**src/rtl/mem_access_ctrl_if.sv**
```systemverilog
// CPU-side request/response bundle for mem_access_ctrl.
// master: the CPU datapath issuing requests; slave: the controller.
interface mem_access_ctrl_if #(
  parameter int ADDR_WIDTH = 7,
  parameter int DATA_WIDTH = 8
);
  logic                  req_valid;
  logic                  req_ready;
  logic                  req_write;
  logic [ADDR_WIDTH-1:0] req_addr;
  logic [DATA_WIDTH-1:0] req_wdata;
  logic                  rsp_valid;
  logic [DATA_WIDTH-1:0] rsp_rdata;

  modport master (
    output req_valid, req_write, req_addr, req_wdata,
    input  req_ready, rsp_valid, rsp_rdata
  );

  modport slave (
    input  req_valid, req_write, req_addr, req_wdata,
    output req_ready, rsp_valid, rsp_rdata
  );
endinterface

```
**src/rtl/mem_access_ctrl.sv**
```systemverilog
// mem_access_ctrl: sequences single-beat CPU requests into timed memory
// cycles (setup, fixed-width en pulse, hold/recover) for the 128x8 memory.
// Every mem_*/rsp_* output is a flop loaded from a decode of the current
// FSM state, so the memory pins lag the FSM by exactly one cycle and no
// combinational path exists from req_* to mem_*.
// Optional feature: define MEM_CTRL_WPROT_EN to turn writes to addresses
// 0..WPROT_TOP into dummy cycles flagged by wprot_err.
module mem_access_ctrl #(
  parameter int ADDR_WIDTH    = 7,
  parameter int DATA_WIDTH    = 8,
  parameter int SETUP_CYCLES  = 1,
  parameter int ACCESS_CYCLES = 3
`ifdef MEM_CTRL_WPROT_EN
  , parameter int WPROT_TOP   = 15
`endif
) (
  input  logic                  clk,
  input  logic                  rst_n,
  mem_access_ctrl_if.slave      bus,
  output logic                  mem_en,
  output logic                  mem_read,
  output logic                  mem_write,
  output logic [ADDR_WIDTH-1:0] mem_address,
  output logic [DATA_WIDTH-1:0] mem_input_data,
  input  logic [DATA_WIDTH-1:0] mem_output_data
`ifdef MEM_CTRL_WPROT_EN
  , output logic                wprot_err
`endif
);

  typedef enum logic [1:0] {
    ST_IDLE,
    ST_SETUP,
    ST_ACCESS,
    ST_RECOVER
  } state_t;

  localparam logic [3:0] LP_SETUP_LAST  = 4'(SETUP_CYCLES - 1);
  localparam logic [3:0] LP_ACCESS_LAST = 4'(ACCESS_CYCLES - 1);

  state_t                r_state;
  state_t                w_state_next;
  logic [3:0]            r_cnt;
  logic [3:0]            w_cnt_next;
  logic                  w_accept;
  logic                  w_blocked;

  logic                  r_write;
  logic [ADDR_WIDTH-1:0] r_addr;
  logic [DATA_WIDTH-1:0] r_wdata;

  logic                  r_mem_en;
  logic                  r_mem_read;
  logic                  r_mem_write;
  logic [ADDR_WIDTH-1:0] r_mem_address;
  logic [DATA_WIDTH-1:0] r_mem_input_data;
  logic                  r_rsp_valid;
  logic [DATA_WIDTH-1:0] r_rsp_rdata;

  logic                  w_mem_en_next;
  logic                  w_mem_read_next;
  logic                  w_mem_write_next;
  logic                  w_rsp_valid_next;
  logic                  w_addr_load;
  logic                  w_capture;

  assign w_accept      = bus.req_valid && (r_state == ST_IDLE);
  assign bus.req_ready = (r_state == ST_IDLE);

`ifdef MEM_CTRL_WPROT_EN
  localparam logic [ADDR_WIDTH-1:0] LP_WPROT_TOP = ADDR_WIDTH'(WPROT_TOP);

  logic r_blocked;
  logic r_wprot_err;

  // Flag protected writes at acceptance; report the flag with the response.
  always_ff @(posedge clk or negedge rst_n) begin
    if (!rst_n) begin
      r_blocked   <= 1'b0;
      r_wprot_err <= 1'b0;
    end else begin
      if (w_accept) begin
        r_blocked <= bus.req_write && (bus.req_addr <= LP_WPROT_TOP);
      end
      r_wprot_err <= (r_state == ST_RECOVER) && r_blocked;
    end
  end

  assign w_blocked = r_blocked;
  assign wprot_err = r_wprot_err;
`else
  assign w_blocked = 1'b0;
`endif

  // FSM state and phase counter.
  always_ff @(posedge clk or negedge rst_n) begin
    if (!rst_n) begin
      r_state <= ST_IDLE;
      r_cnt   <= 4'd0;
    end else begin
      r_state <= w_state_next;
      r_cnt   <= w_cnt_next;
    end
  end

  // Next state, counter and the decoded values for the output flops.
  always_comb begin
    w_state_next     = r_state;
    w_cnt_next       = r_cnt;
    w_mem_en_next    = 1'b0;
    w_mem_read_next  = 1'b0;
    w_mem_write_next = 1'b0;
    w_rsp_valid_next = 1'b0;
    w_addr_load      = 1'b0;
    w_capture        = 1'b0;
    case (r_state)
      ST_IDLE: begin
        if (w_accept) begin
          w_state_next = ST_SETUP;
          w_cnt_next   = LP_SETUP_LAST;
        end
      end
      ST_SETUP: begin
        w_mem_read_next  = !r_write;
        w_mem_write_next = r_write && !w_blocked;
        w_addr_load      = 1'b1;
        if (r_cnt == 4'd0) begin
          w_state_next = ST_ACCESS;
          w_cnt_next   = LP_ACCESS_LAST;
        end else begin
          w_cnt_next = r_cnt - 4'd1;
        end
      end
      ST_ACCESS: begin
        w_mem_read_next  = !r_write;
        w_mem_write_next = r_write && !w_blocked;
        w_mem_en_next    = !w_blocked;
        if (r_cnt == 4'd0) begin
          w_state_next = ST_RECOVER;
        end else begin
          w_cnt_next = r_cnt - 4'd1;
        end
      end
      ST_RECOVER: begin
        // The flops still show the last en cycle here, so this edge is the
        // one that closes the pulse: sample read data now.
        w_mem_read_next  = !r_write;
        w_mem_write_next = r_write && !w_blocked;
        w_rsp_valid_next = 1'b1;
        w_capture        = !r_write;
        w_state_next     = ST_IDLE;
      end
      default: begin
        w_state_next = ST_IDLE;
      end
    endcase
  end

  // Latch the request on acceptance; the requester may change it afterwards.
  always_ff @(posedge clk or negedge rst_n) begin
    if (!rst_n) begin
      r_write <= 1'b0;
      r_addr  <= '0;
      r_wdata <= '0;
    end else if (w_accept) begin
      r_write <= bus.req_write;
      r_addr  <= bus.req_addr;
      r_wdata <= bus.req_wdata;
    end
  end

  // Registered memory pins and response; address/data only move in setup.
  always_ff @(posedge clk or negedge rst_n) begin
    if (!rst_n) begin
      r_mem_en         <= 1'b0;
      r_mem_read       <= 1'b0;
      r_mem_write      <= 1'b0;
      r_mem_address    <= '0;
      r_mem_input_data <= '0;
      r_rsp_valid      <= 1'b0;
      r_rsp_rdata      <= '0;
    end else begin
      r_mem_en    <= w_mem_en_next;
      r_mem_read  <= w_mem_read_next;
      r_mem_write <= w_mem_write_next;
      r_rsp_valid <= w_rsp_valid_next;
      if (w_addr_load) begin
        r_mem_address    <= r_addr;
        r_mem_input_data <= r_wdata;
      end
      if (w_capture) begin
        r_rsp_rdata <= mem_output_data;
      end
    end
  end

  assign mem_en         = r_mem_en;
  assign mem_read       = r_mem_read;
  assign mem_write      = r_mem_write;
  assign mem_address    = r_mem_address;
  assign mem_input_data = r_mem_input_data;
  assign bus.rsp_valid  = r_rsp_valid;
  assign bus.rsp_rdata  = r_rsp_rdata;

endmodule

```
**src/flat_wrapper.sv**
```systemverilog
// flat-port wrapper written by rule: the top's interface ports become plain ports
module mem_access_ctrl_flat 
#(
  parameter int ADDR_WIDTH    = 7,
  parameter int DATA_WIDTH    = 8,
  parameter int SETUP_CYCLES  = 1,
  parameter int ACCESS_CYCLES = 3

)
  (clk, rst_n, mem_en, mem_read, mem_write, mem_address, mem_input_data, mem_output_data, bus_req_valid, bus_req_write, bus_req_addr, bus_req_wdata, bus_req_ready, bus_rsp_valid, bus_rsp_rdata);
  mem_access_ctrl_if #(.ADDR_WIDTH(ADDR_WIDTH), .DATA_WIDTH(DATA_WIDTH)) bus_i ();
  input  logic clk;
  input  logic rst_n;
  output logic mem_en;
  output logic mem_read;
  output logic mem_write;
  output logic [ADDR_WIDTH-1:0] mem_address;
  output logic [DATA_WIDTH-1:0] mem_input_data;
  input  logic [DATA_WIDTH-1:0] mem_output_data;
  input wire logic [$bits(bus_i.req_valid)-1:0] bus_req_valid;
  input wire logic [$bits(bus_i.req_write)-1:0] bus_req_write;
  input wire logic [$bits(bus_i.req_addr)-1:0] bus_req_addr;
  input wire logic [$bits(bus_i.req_wdata)-1:0] bus_req_wdata;
  output wire logic [$bits(bus_i.req_ready)-1:0] bus_req_ready;
  output wire logic [$bits(bus_i.rsp_valid)-1:0] bus_rsp_valid;
  output wire logic [$bits(bus_i.rsp_rdata)-1:0] bus_rsp_rdata;
  assign bus_i.req_valid = bus_req_valid;
  assign bus_i.req_write = bus_req_write;
  assign bus_i.req_addr = bus_req_addr;
  assign bus_i.req_wdata = bus_req_wdata;
  assign bus_req_ready = bus_i.req_ready;
  assign bus_rsp_valid = bus_i.rsp_valid;
  assign bus_rsp_rdata = bus_i.rsp_rdata;
  mem_access_ctrl #(.ADDR_WIDTH(ADDR_WIDTH), .DATA_WIDTH(DATA_WIDTH), .SETUP_CYCLES(SETUP_CYCLES), .ACCESS_CYCLES(ACCESS_CYCLES)) u_core (.clk(clk), .rst_n(rst_n), .bus(bus_i), .mem_en(mem_en), .mem_read(mem_read), .mem_write(mem_write), .mem_address(mem_address), .mem_input_data(mem_input_data), .mem_output_data(mem_output_data));
endmodule
```
**config.mk**
```make
export PLATFORM = asap7
export DESIGN_NAME = mem_access_ctrl_flat
export DESIGN_NICKNAME = d
export VERILOG_FILES = /design/src/rtl/mem_access_ctrl_if.sv /design/src/rtl/mem_access_ctrl.sv /design/src/flat_wrapper.sv
export SDC_FILE = /design/constraint.sdc
export NUM_CORES = 1
export LEC_CHECK = 0
export BUFFER_PORTS_ARGS = -buffer_cell BUFx2_ASAP7_75t_R
export CAP_MARGIN = 20
export CORE_UTILIZATION = 60
export CORNER = TC
export CTS_BUF_LIST = BUFx4_ASAP7_75t_R BUFx8_ASAP7_75t_R
export CTS_CLUSTER_DIAMETER = 25
export DETAILED_ROUTE_END_ITERATION = 10
export PLACE_DENSITY = 0.95
export REMOVE_ABC_BUFFERS = 1
export SETUP_SLACK_MARGIN = 30.0
export SYNTH_ARGS = -nofsm -noshare
export SYNTH_HDL_FRONTEND = slang
export SYNTH_SLANG_ARGS = --single-unit
export TNS_END_PERCENT = 10
```
**constraint.sdc**
```tcl
# times in ps, capacitances in fF
create_clock -name clk -period 320 [get_ports clk]
set_clock_uncertainty 15 [all_clocks]
set_input_delay 32 -clock clk [delete_from_list [all_inputs] [get_ports clk]]
set_output_delay 32 -clock clk [all_outputs]
set_load 10 [all_outputs]
```
# --- Yosys cells after proc, flatten, opt, wreduce, memory -nomap -nowiden ---
# Index checks and enable logic that the tools add are counted.
classes:
  n_mux: 14
  reduce_logical: 8
  n_addsub: 1
  n_eq_ne: 7
op_table:
  columns: ["operator", "count"]
  rows:
  - ["4-bit 2-to-1 mux", 3]
  - ["4-bit one-hot mux with 3 select lines", 1]
  - ["2-bit one-hot mux with 4 select lines", 1]
  - ["1-bit 2-to-1 mux", 6]
  - ["2-bit 2-to-1 mux", 3]
  - ["2-bit by 1-bit inequality test with 1-bit output (second input constant)", 3]
  - ["3-bit AND reduction", 2]
  - ["2-bit == test (second input constant)", 2]
  - ["4-bit zero test", 1]
  - ["4-bit by 1-bit subtractor with 4-bit output (second input constant)", 1]
  - ["3-bit nonzero test", 1]
  - ["3-bit OR reduction", 1]
  - ["2-bit by 1-bit == test with 1-bit output (second input constant)", 1]
  - ["2-bit zero test", 1]
  - ["2-bit inequality test (second input constant)", 1]
  - ["1-bit logical AND", 1]
  - ["1-bit zero test", 1]
totals:
  reg_bits: 49
  word_cells: 42
  inputBits: 27

# --- Depth between registers and ports, before layout ---
# Gate-level depths: netlist of run 1.
logic_depth:
  ltp_word: 4
  mapped_depth: 6

# --- Worst setup path before layout of run 1 ---
# OpenSTA, ideal clock, no wires.
synth_timing:
  path_kind: "register to register"
  startpoint: "register u_core.r_state[0]"
  endpoint: "register u_core.r_mem_address[0], in the netlist u_core.mem_address[0]"
  arrival_ps: 179.6
  synth_period_minus_slack_ps: 214.6
  required_ps: 285.0
  setup_time_ps: 20.0
  path_buffers: 2
  slack_ps: 105.4
  stages_incl_launch_ff: 7
  cell_sequence: "DFFASRHQNx1 > BUFx6f > INVx3 > AND2x4 > BUFx3 > NAND2x1 > OA21x2"
synth_between:
  elab_chain_len: 2
synth_lines:
  columns: ["item", "line_no", "source"]
  rows:
  - ["from (decl)", "mem_access_ctrl.sv:41", "state_t r_state;"]
  - ["from (signal assigned)", "mem_access_ctrl.sv:101", "r_state <= w_state_next;"]
  - ["2-bit by 1-bit == test with 1-bit output", "mem_access_ctrl.sv:116", "case (r_state)"]
  - ["1-bit 2-to-1 mux", "mem_access_ctrl.sv:116", null]
  - ["to (signal assigned)", "mem_access_ctrl.sv:188", "r_mem_address <= r_addr;"]
  - ["to (decl)", "mem_access_ctrl.sv:55", "logic [ADDR_WIDTH-1:0] r_mem_address;"]
# Every way passes these cells.
# A chain may end at the register's enable or synchronous reset.

# --- Worst setup path after layout of run 1 ---
layout_timing:
  startpoint: "register u_core.r_state[1]"
  endpoint: "output bus_req_ready"
layout_between:
  elab_chain_len: 1
layout_lines:
  columns: ["item", "line_no", "source"]
  rows:
  - ["2-bit zero test", "mem_access_ctrl.sv:68", "assign bus.req_ready = (r_state == ST_IDLE);"]
  - ["to (decl)", "flat_wrapper.sv:24", "output wire logic [$bits(bus_i.req_ready)-1:0] bus_req_ready;"]
# Every way passes these cells.

==> flow_metrics.tcl, run 1 <==
set metrics [dict create \
    drtAntennaViolNets 0 \
    avgSynthCellArea_sq_um 0.156 \
    required_ps 273 \
    io_pins 55 \
    cts_hold_buf 49 \
    synth_comb_area_leader "simple AND/OR/NAND/NOR gates" \
    syn_inst 206 \
    synthFlopType "DFFASRHQNx1" \
    yosysUniqueCellTypes 25 \
    clk_latency_ps 57 \
    numCtsBuffers 5 \
    final.setup.tns_ps 0 \
    rows 26 \
    synth_simple_gate_area_share_pct 16.3 \
    cts_tree "done" \
    critPathMaxFanout 9 \
    grt-ovfl-total 0 \
    status "completed" \
    die-width_um 9.31 \
    reg2reg_depth 4 \
    ctsLongestPathBuffers 2 \
    dieArea_sq_um 86.8 \
    worstPathArrival_ps 235 \
    hpwl_um 382 \
    peakVddDrop_uv 4950 \
    diodes 0 \
    whs_path_depth 5 \
    relSlewSlack_pct 34.7 \
    end_kind "output pin" \
    dr_total_vias 2370 \
    synthAdderAreaFrac_pct 0.409 \
    cts_setup_buffers 0 \
    synthDominantCellAreaShare_pct 57.9 \
    grt_max_degree 50 \
    finalWeightedCongestion 0.524 \
    synthXorXnorAreaFrac_pct 0 \
    grt_pass1_wl_um 982 \
    multiInputGateArea_sq_um 10.6 \
    setup_violations 0 \
    cellLeakagePower_nw 26.7 \
    hold_viol 0 \
    wl_per_cell_um 1.44 \
    hold-path-endpoint "u_core.bus.rsp_rdata[6]" \
    drt-total-wl_um 588 \
    drc 0 \
    max_cap_viol_count 0 \
    syn_to_final_growth_pct 33.9 \
    startpoint_type "register" \
    async_reset_ff_share_pct 100 \
    max_slew.worst_pin.slew_ps 209 \
    ys.warnings.count 1 \
    syn_area_sq_um 32.1 \
    swShare_pct 46.2 \
    clock-root-buffer "BUFx4" \
    reg2reg_from "u_core.r_state[1]" \
    p_switching_mw 0.486 \
    cts_resized 0 \
    min_from "mem_output_data[6]" \
    reg2reg_slack_ps 79 \
    detail_route.first_pass.iterations 4 \
    synth_top_cell_by_area "DFFASRHQNx1" \
    yosysSeqAreaShare_pct 57.9 \
    drtIter0Drc 29 \
    io_buffers 54 \
    seqPwrFrac_pct 34.4 \
    synth_area_leaders "DFFASRHQNx1 (58%), AO21x1 (6.8%), NOR2x1 (6.8%)" \
    p_int_mw 0.566 \
    synth_seq_cells 49 \
    rsz0062_at_grt "false" \
    drive_gt1_share_pct 40.3 \
    grtUsageTotal_pct 8.77 \
    path_class "register to output pin" \
    die_h_um 9.31 \
    finalCriticalPeriod_ps 282 \
    max_freq_ghz 3.54 \
    pwr-share-comb_pct 56.1 \
    core-area_sq_um 50.8 \
    min_path_type "primary input to register" \
    htree_levels 2 \
    grt_pass1_vias 2270 \
    fillers 188 \
    final_net_count 383 \
    fin_crit_sh_pct 88.3 \
    maxSlewViolCount 0 \
    holdWs_ps 7.34 \
    clockPowerShare_pct 9.5 \
    path_clk_slew_ps 26 \
    start_util_pct 63.2 \
    cts_sinks 49 \
    final-seq-area_sq_um 18.6 \
    viasPerCell 5.79 \
    synth_compound_area_share_pct 16.2 \
    power_density_mw_per_mm2 24500 \
    r2r-end "u_core.r_addr[1]" \
]
## cells in the final DEF, fill, tap and decap left out, drive strengths merged
| cell | n |
|---|---|
| MAJ | 1 |
| AND3 | 2 |
| NAND2 | 17 |
| NOR2 | 26 |
| AND4 | 1 |
| OA21 | 21 |
| AOI22 | 1 |
| AO22 | 1 |
| DFFASRHQN | 49 |
| OA22 | 1 |
| BUF | 112 |
| INV | 37 |
| AND2 | 5 |
| NOR3 | 1 |
| AO32 | 3 |
| OR3 | 4 |
| TIEHI | 49 |
| AO21 | 26 |
## cell families after synthesis
group | after synthesis
adder cells (fa/ha/maj) | 1
buffers and inverters | 46
AND/OR/NAND/NOR | 56
AO/OA/AOI/OAI | 53
flip-flops | 49
other | 1
## power groups by stage
stage                     clock network [mW]  registers (mW)  logic, mW
after global placement                     0           0.364      0.569
final                                  0.100           0.362      0.590
after global routing                   0.106           0.367      0.610
after CTS                              0.101           0.361      0.588
after detailed placement                   0           0.366      0.577
after floorplan                            0           0.364      0.476
## final cells by class
| class | count | share of cell area (%) |
|---|---|---|
| Multi-Input combinational cell | 110 | 24.6 |
| Tie cell | 49 | 4.98 |
| Clock inverter | 1 | 0.170 |
| Inverter | 36 | 3.73 |
| Timing Repair Buffer | 105 | 18.0 |
| Sequential cell | 49 | 43.2 |
| Tap cell | 52 | 3.53 |
| Clock buffer | 7 | 1.83 |
## cells in the mapped netlist, types with 2 or more instances
library cell,number
DFFASRHQNx1,49
INVx1,35
AO21x1,25
NOR2x1,25
OA21x2,21
NAND2x1,17
BUFx6f,5
OR3x1,4
AND2x4,3
AO32x1,3
BUFx3,3
AND2x2,2
AND3x1,2
## flip-flops by register name, summed over array words and instances (netlist names)
| signal | count |
|---|---|
| u_core.bus.rsp_rdata | 8 |
| u_core.mem_input_data | 8 |
| u_core.r_wdata | 8 |
| u_core.mem_address | 7 |
| u_core.r_addr | 7 |
| u_core.r_cnt | 4 |
| u_core.r_state | 2 |
| u_core.bus.rsp_valid | 1 |
| u_core.mem_en | 1 |
| u_core.mem_read | 1 |
| u_core.mem_write | 1 |
| u_core.r_write | 1 |
## how the worst max path moves through the flow
stage	start	to	slack, ps
5_1_grt	u_core.r_state[1]	bus_req_ready	30
6_report	u_core.r_state[1]	bus_req_ready	38
4_1_cts	u_core.r_state[1]	bus_req_ready	37
3_5_place_dp	u_core.r_state[1]	u_core.r_cnt[3]	77
2_1_floorplan	u_core.r_state[0]	u_core.r_addr[0]	14
3_3_place_gp	u_core.r_state[1]	u_core.r_cnt[3]	81
## per-stage QoR
| stage | util (%) | cell area [sq um] | total power, mW | cells | setup WS (ps) |
|---|---|---|---|---|---|
| floorplan | - | 32.9 | 0.840 | 244 | 13.9 |
| global placement | 75.9 | 38.6 | 0.933 | 352 | 80.7 |
| detailed placement | 75.9 | 38.6 | 0.943 | 352 | 77.1 |
| CTS | 84.6 | 43.0 | 1.05 | 409 | 36.5 |
| global route | 84.6 | 43.0 | 1.08 | 409 | 30.2 |
| finish | 84.6 | 43.0 | 1.05 | 409 | 37.5 |
## critical path, stage by stage (launching register included)
cell         delay, ps
DFFASRHQNx1         94
AND2x2              44
BUFx2               38
## routing by layer
layer,global-route usage (%),up-vias,wire length [um]
M7,0,-,0
M6,0,0,0
M5,4.01,0,39
M4,2.58,45,59
M3,18.0,187,298
M2,18.5,1245,190
M1,-,893,-
(Power assumes the default switching activity.)
==> run 2: changes to the inputs <==
--- a/config.mk
+++ b/config.mk
@@ -5,6 +5,7 @@
 export SDC_FILE = /design/constraint.sdc
 export NUM_CORES = 1
 export LEC_CHECK = 0
+export ABC_AREA = 1
 export BUFFER_PORTS_ARGS = -buffer_cell BUFx2_ASAP7_75t_R
 export CAP_MARGIN = 20
 export CORE_UTILIZATION = 60
==> flow_metrics.tcl, run 2 <==
set metrics [dict create \
    drt-total-wl_um 629 \
    grtUsageTotal_pct 9.53 \
    final.setup.tns_ps 0 \
    detail_route.first_pass.iterations 2 \
    io_pins 55 \
    cp-endpoint "bus_req_ready" \
    yosysUniqueCellTypes 24 \
    rsz0062_at_grt "false" \
    pre_cts_ws_ps 62.6 \
    grt_max_degree 50 \
    critPathMaxFanout 3 \
    synth_top_cell_by_area "DFFASRHQNx1" \
    hold_viol 0 \
    startpoint "u_core.r_state[1]" \
    drtIter0Drc 29 \
    r2r-end "u_core.mem_address[3]" \
    required_ps 273 \
    hpwl_um 363 \
    final_net_count 383 \
    yosysSeqAreaShare_pct 57.9 \
    diodes 0 \
    reg2reg_depth 6 \
    htree_levels 2 \
    cts_tree "done" \
    fillers 172 \
    clk_latency_ps 57 \
    io_buffers 54 \
    layout_common_cells "BUFx2 (103), DFFASRHQNx1 (49), TIEHIx1 (49)" \
    syn_area_sq_um 32.1 \
    fin_crit_sh_pct 81.5 \
    synthDominantCellAreaShare_pct 57.9 \
    ys_top_cells_by_count "DFFASRHQNx1 (49), NOR2x1 (35), INVx1 (32), AO21x1 (26), NAND2x1 (15)" \
    worstPathArrival_ps 214 \
    peakVddDrop_uv 6080 \
    dieArea_sq_um 86.7 \
    max_cap_viol_count 0 \
    drive_gt1_share_pct 40.1 \
    path_class "register to output pin" \
    wl_per_cell_um 1.54 \
    grt_pass1_wl_um 1050 \
    cts_sinks 49 \
    final_common_cell "BUFx2" \
    numCtsBuffers 5 \
    startpoint_type "register" \
    grt_pass1_vias 2224 \
    route.m4.wl_um 79 \
    yosysMostFrequentCell "DFFASRHQNx1" \
    die-width_um 9.31 \
    power_density_mw_per_mm2 24400 \
    async_reset_ff_share_pct 100 \
    synth_area_leaders "DFFASRHQNx1 (58%), NOR2x1 (9.5%), AO21x1 (7.1%)" \
    finalWeightedCongestion 0.509 \
    cellLeakagePower_nw 26.6 \
    syn_inst 203 \
    reg2reg_from "u_core.r_state[1]" \
    start_util_pct 63.1 \
    end_kind "output pin" \
    core-area_sq_um 50.8 \
    finalCriticalPeriod_ps 261 \
    clock-root-buffer "BUFx4" \
    reg2reg_slack_ps 66 \
    die_h_um 9.31 \
    maxSlewViolCount 0 \
    ctsLongestPathBuffers 2 \
    max_freq_ghz 3.84 \
    dr_total_vias 2303 \
    ys.warnings.count 1 \
    drtAntennaViolNets 0 \
    routed-wl-m3_um 326 \
    max_slew.worst_pin.slew_ps 209 \
    setup_violations 0 \
    min_path_type "primary input to asynchronous set/reset pin" \
    wl_m2_um 191 \
    grt-ovfl-total 0 \
    synth_seq_cells 49 \
    fin_ws_ps 59.3 \
    cts_resized 0 \
    relSlewSlack_pct 34.6 \
    syn_to_final_growth_pct 35.1 \
    avgSynthCellArea_sq_um 0.158 \
    drc 0 \
    synthFlopType "DFFASRHQNx1" \
    viasPerCell 5.63 \
    rows 26 \
    status "completed" \
    path_clk_slew_ps 26 \
]
-- run 2: kinds of logic after synthesis --
group | synth area share [%]
other | 0.136
and+or+nand+nor | 17.0
xor gates and xnor gates | 2.00
AOI/OAI and AO/OA | 14.4
DFF | 57.9
buffers and inverters | 8.55
-- run 2: through the flow --
stage / hold slack (ps) / instances / instance area [sq um] / total power, mW / utilization (%)
finish: 9.68 / 409 / 43.3 / 1.05 / 85.2
global route: 8.00 / 409 / 43.3 / 1.08 / 85.2
CTS: 9.10 / 409 / 43.3 / 1.05 / 85.2
detailed placement: 41.7 / 350 / 38.6 / 0.932 / 76.1
global placement: 41.5 / 350 / 38.6 / 0.923 / 76.1
floorplan: -4.16 / 242 / 33.0 / 0.831 / -
-- run 2: timing repair --
action	4_1_cts	5_1_grt
setup buffers	2	0
hold buffers	49	0
setup endpoints to repair	1	0
endpoints found under the hold margin	28	0
-- run 2: power breakdown --
part,switching [mW],internal (mW)
logic,0.386,0.210
registers,0.0575,0.297
clock network,0.0541,0.0500
total,0.498,0.557
-- run 2: area by class of cell --
| cell class | instances | area [sq um] | share of cell area [%] |
|---|---|---|---|
| Sequential cell | 49 | 18.6 | 42.9 |
| Multi-Input combinational cell | 110 | 10.7 | 24.7 |
| Timing Repair Buffer | 107 | 7.92 | 18.3 |
| Tie cell | 49 | 2.14 | 4.95 |
| Inverter | 34 | 1.53 | 3.54 |
| Tap cell | 52 | 1.52 | 3.50 |
| Clock buffer | 7 | 0.860 | 1.99 |
| Clock inverter | 1 | 0.0583 | 0.135 |
-- run 2: layer usage --
layer  global-route usage (%)  vias to the layer above  share of wire, %
M7                          0                        -                 0
M1                          -                      870                 -
M4                       3.61                       28                13
M5                       3.77                        0               4.8
M6                          0                        0                 0
M2                       19.2                     1214                30
M3                       20.1                      191                52
-- run 2: worst min-delay path by stage --
stage | end | slack, ps | depth (start not counted)
floorplan | u_core.bus.rsp_rdata[0] | -4 | 0
global placement | u_core.r_wdata[6] | 42 | 2
detailed placement | u_core.r_addr[6] | 42 | 2
CTS | u_core.r_wdata[0] | 9 | 4
global route | u_core.r_wdata[5] | 8 | 4
finish | u_core.bus.rsp_rdata[0] | 10 | 2
-- run 2: worst max-delay path, cell delays in order (launching register included) --
cell         delay [ps]
DFFASRHQNx1          72
NAND2x2              26
INVx1                17
BUFx2                39
==> run 3: changes to the inputs <==
--- a/config.mk
+++ b/config.mk
@@ -5,15 +5,15 @@
 export SDC_FILE = /design/constraint.sdc
 export NUM_CORES = 1
 export LEC_CHECK = 0
-export ABC_AREA = 1
+export ABC_AREA = 0
 export BUFFER_PORTS_ARGS = -buffer_cell BUFx2_ASAP7_75t_R
 export CAP_MARGIN = 20
-export CORE_UTILIZATION = 60
+export CORE_UTILIZATION = 51
 export CORNER = TC
 export CTS_BUF_LIST = BUFx4_ASAP7_75t_R BUFx8_ASAP7_75t_R
 export CTS_CLUSTER_DIAMETER = 25
 export DETAILED_ROUTE_END_ITERATION = 10
-export PLACE_DENSITY = 0.95
+export PLACE_DENSITY = 0.91
 export REMOVE_ABC_BUFFERS = 1
 export SETUP_SLACK_MARGIN = 30.0
 export SYNTH_ARGS = -nofsm -noshare
==> constraint.sdc (replaced) <==
# times in ps, capacitances in fF
create_clock -name clk -period 230 [get_ports clk]
set_clock_uncertainty 15 [all_clocks]
set_input_delay 23 -clock clk [delete_from_list [all_inputs] [get_ports clk]]
set_output_delay 23 -clock clk [all_outputs]
set_load 10 [all_outputs]
==> flow_metrics.tcl, run 3 (synthesis gave the netlist of run 1 again) <==
set metrics [dict create \
    drtIter0Drc 20 \
    max_freq_ghz 4.48 \
    final_common_cell "BUFx2" \
    detail_route.first_pass.iterations 4 \
    htree_levels 2 \
    max_slew.worst_pin.slew_ps 80.4 \
    io_buffers 54 \
    relSlewSlack_pct 74.9 \
    start_util_pct 52.0 \
    grt_pass1_vias 2392 \
    finalNonFillerCells 447 \
    min_path_type "primary input to register" \
    grt-ovfl-total 0 \
    drtAntennaViolNets 0 \
    placedCellCount 367 \
    routed-wl-m3_um 349 \
    drive_gt1_share_pct 47.0 \
    end_kind "register" \
    max_cap_viol_count 0 \
    drc 0 \
    numCtsBuffers 5 \
    clk_latency_ps 57 \
    die_h_um 9.93 \
    status "completed" \
    fin_crit_sh_pct 97.1 \
    ctsLongestPathBuffers 2 \
    route.m4.wl_um 70 \
    worstPathArrival_ps 262 \
    grt_pass1_wl_um 1050 \
    layout_common_cells "BUFx2 (112), DFFASRHQNx1 (49), TIEHIx1 (49)" \
    die-width_um 9.93 \
    grtUsageTotal_pct 8.29 \
    power_density_mw_per_mm2 34600 \
    critPathMaxFanout 8 \
    final.setup.tns_ps 0 \
    setup_violations 0 \
    cellLeakagePower_nw 32.8 \
    use_m4_pct 2.81 \
    final_net_count 415 \
    core-area_sq_um 61.7 \
    clock-root-buffer "BUFx4" \
    rsz0062_at_grt "true" \
    use_m2_pct 16.1 \
    grt_max_degree 32 \
    busiest_layer "M3" \
    hpwl_um 406 \
    wl_per_cell_um 1.47 \
    syn_to_final_growth_pct 48.1 \
    wl_m2_um 208 \
    maxSlewViolCount 0 \
    startpoint_type "register" \
    required_ps 268 \
    finalWeightedCongestion 0.510 \
    path_class "register to register" \
    peakVddDrop_uv 8110 \
    dieArea_sq_um 98.7 \
    dpl_cell_area_sq_um 39.7 \
    path_clk_slew_ps 27 \
    fin_area_sq_um 47.5 \
    diodes 0 \
    holdWs_ps 1.31 \
    grtUsagem3_pct 18.3 \
    hold_viol 0 \
    rows 29 \
    cts_sinks 49 \
    finalCriticalPeriod_ps 223 \
    io_pins 55 \
    viasPerCell 5.59 \
    drt-total-wl_um 656 \
    dr_total_vias 2497 \
    cts_tree "done" \
]
## run 3: cell count changes in the layout (fill, tap and decap cells not counted), sizes merged, moves of 4 or more
cell   delta
BUF      +28
AO21      -5
AOI21     -4
NOR2     -12
AND2      +4
OA21     +11
OR3       +4
## run 3: path summary, 6_finish.rpt
path	cells past startpoint	to	from	slack, ps
max	6	u_core.bus.rsp_rdata[0]	u_core.r_state[1]	7
min	4	u_core.r_wdata[7]	bus_req_wdata[7]	1
max reg2reg	6	u_core.bus.rsp_rdata[0]	u_core.r_state[1]	7
min reg2reg	1	u_core.r_cnt[3]	u_core.r_cnt[3]	47
max in group asynchronous	5	u_core.mem_input_data[4]	rst_n	152
min in group asynchronous	5	u_core.mem_address[6]	rst_n	10
## run 3: cell type report
class / count / area, sq um
timing repair buffer: 135 / 11.3
clock inverter: 1 / 0.0729
inverter: 36 / 1.60
tap: 58 / 1.69
clock buffer: 7 / 0.787
tie: 49 / 2.14
multi-input combinational: 112 / 11.3
fill: 243 / 14.2
sequential: 49 / 18.6
## run 3: report_power, final
| group | switching [mW] | leakage (nW) | internal [mW] |
|---|---|---|---|
| sequential | 0.0841 | 8.45 | 0.420 |
| combinational | 0.566 | 23.4 | 0.434 |
| clock | 0.0767 | 1.03 | 0.0635 |
## run 3: critical path, cell delays in order, from the launching register on
cell and delay, ps:
DFFASRHQNx1 70, BUFx6f 28, BUFx6f 19, NOR2x2 14, AND2x6 32, NOR2x1 14, AO21x1 25
## run 3: repair_timing
action	4_1_cts	5_1_grt
cloned	3	1
endpoints found under the hold margin	44	5
setup buffers	7	2
gates resized for setup	20	8
hold buffers	54	5
pin swaps	3	3
setup endpoints to repair	72	73
## run 3: per-layer routing
| layer | share of wire [%] | vias to the layer above |
|---|---|---|
| M7 | 0 | - |
| M2 | 32 | 1329 |
| M6 | 0 | 0 |
| M3 | 53 | 171 |
| M5 | 4.3 | 0 |
| M4 | 11 | 38 |
| M1 | - | 959 |
## run 3: metrics by stage
step	total power [mW]	setup WS [ps]	utilization [%]
after global routing	1.69	3.05	77.0
after floorplan	1.17	-76.1	-
final	1.64	6.58	77.0
after global placement	1.34	7.62	64.3
after CTS	1.60	10.8	75.1
after detailed placement	1.35	6.24	64.3
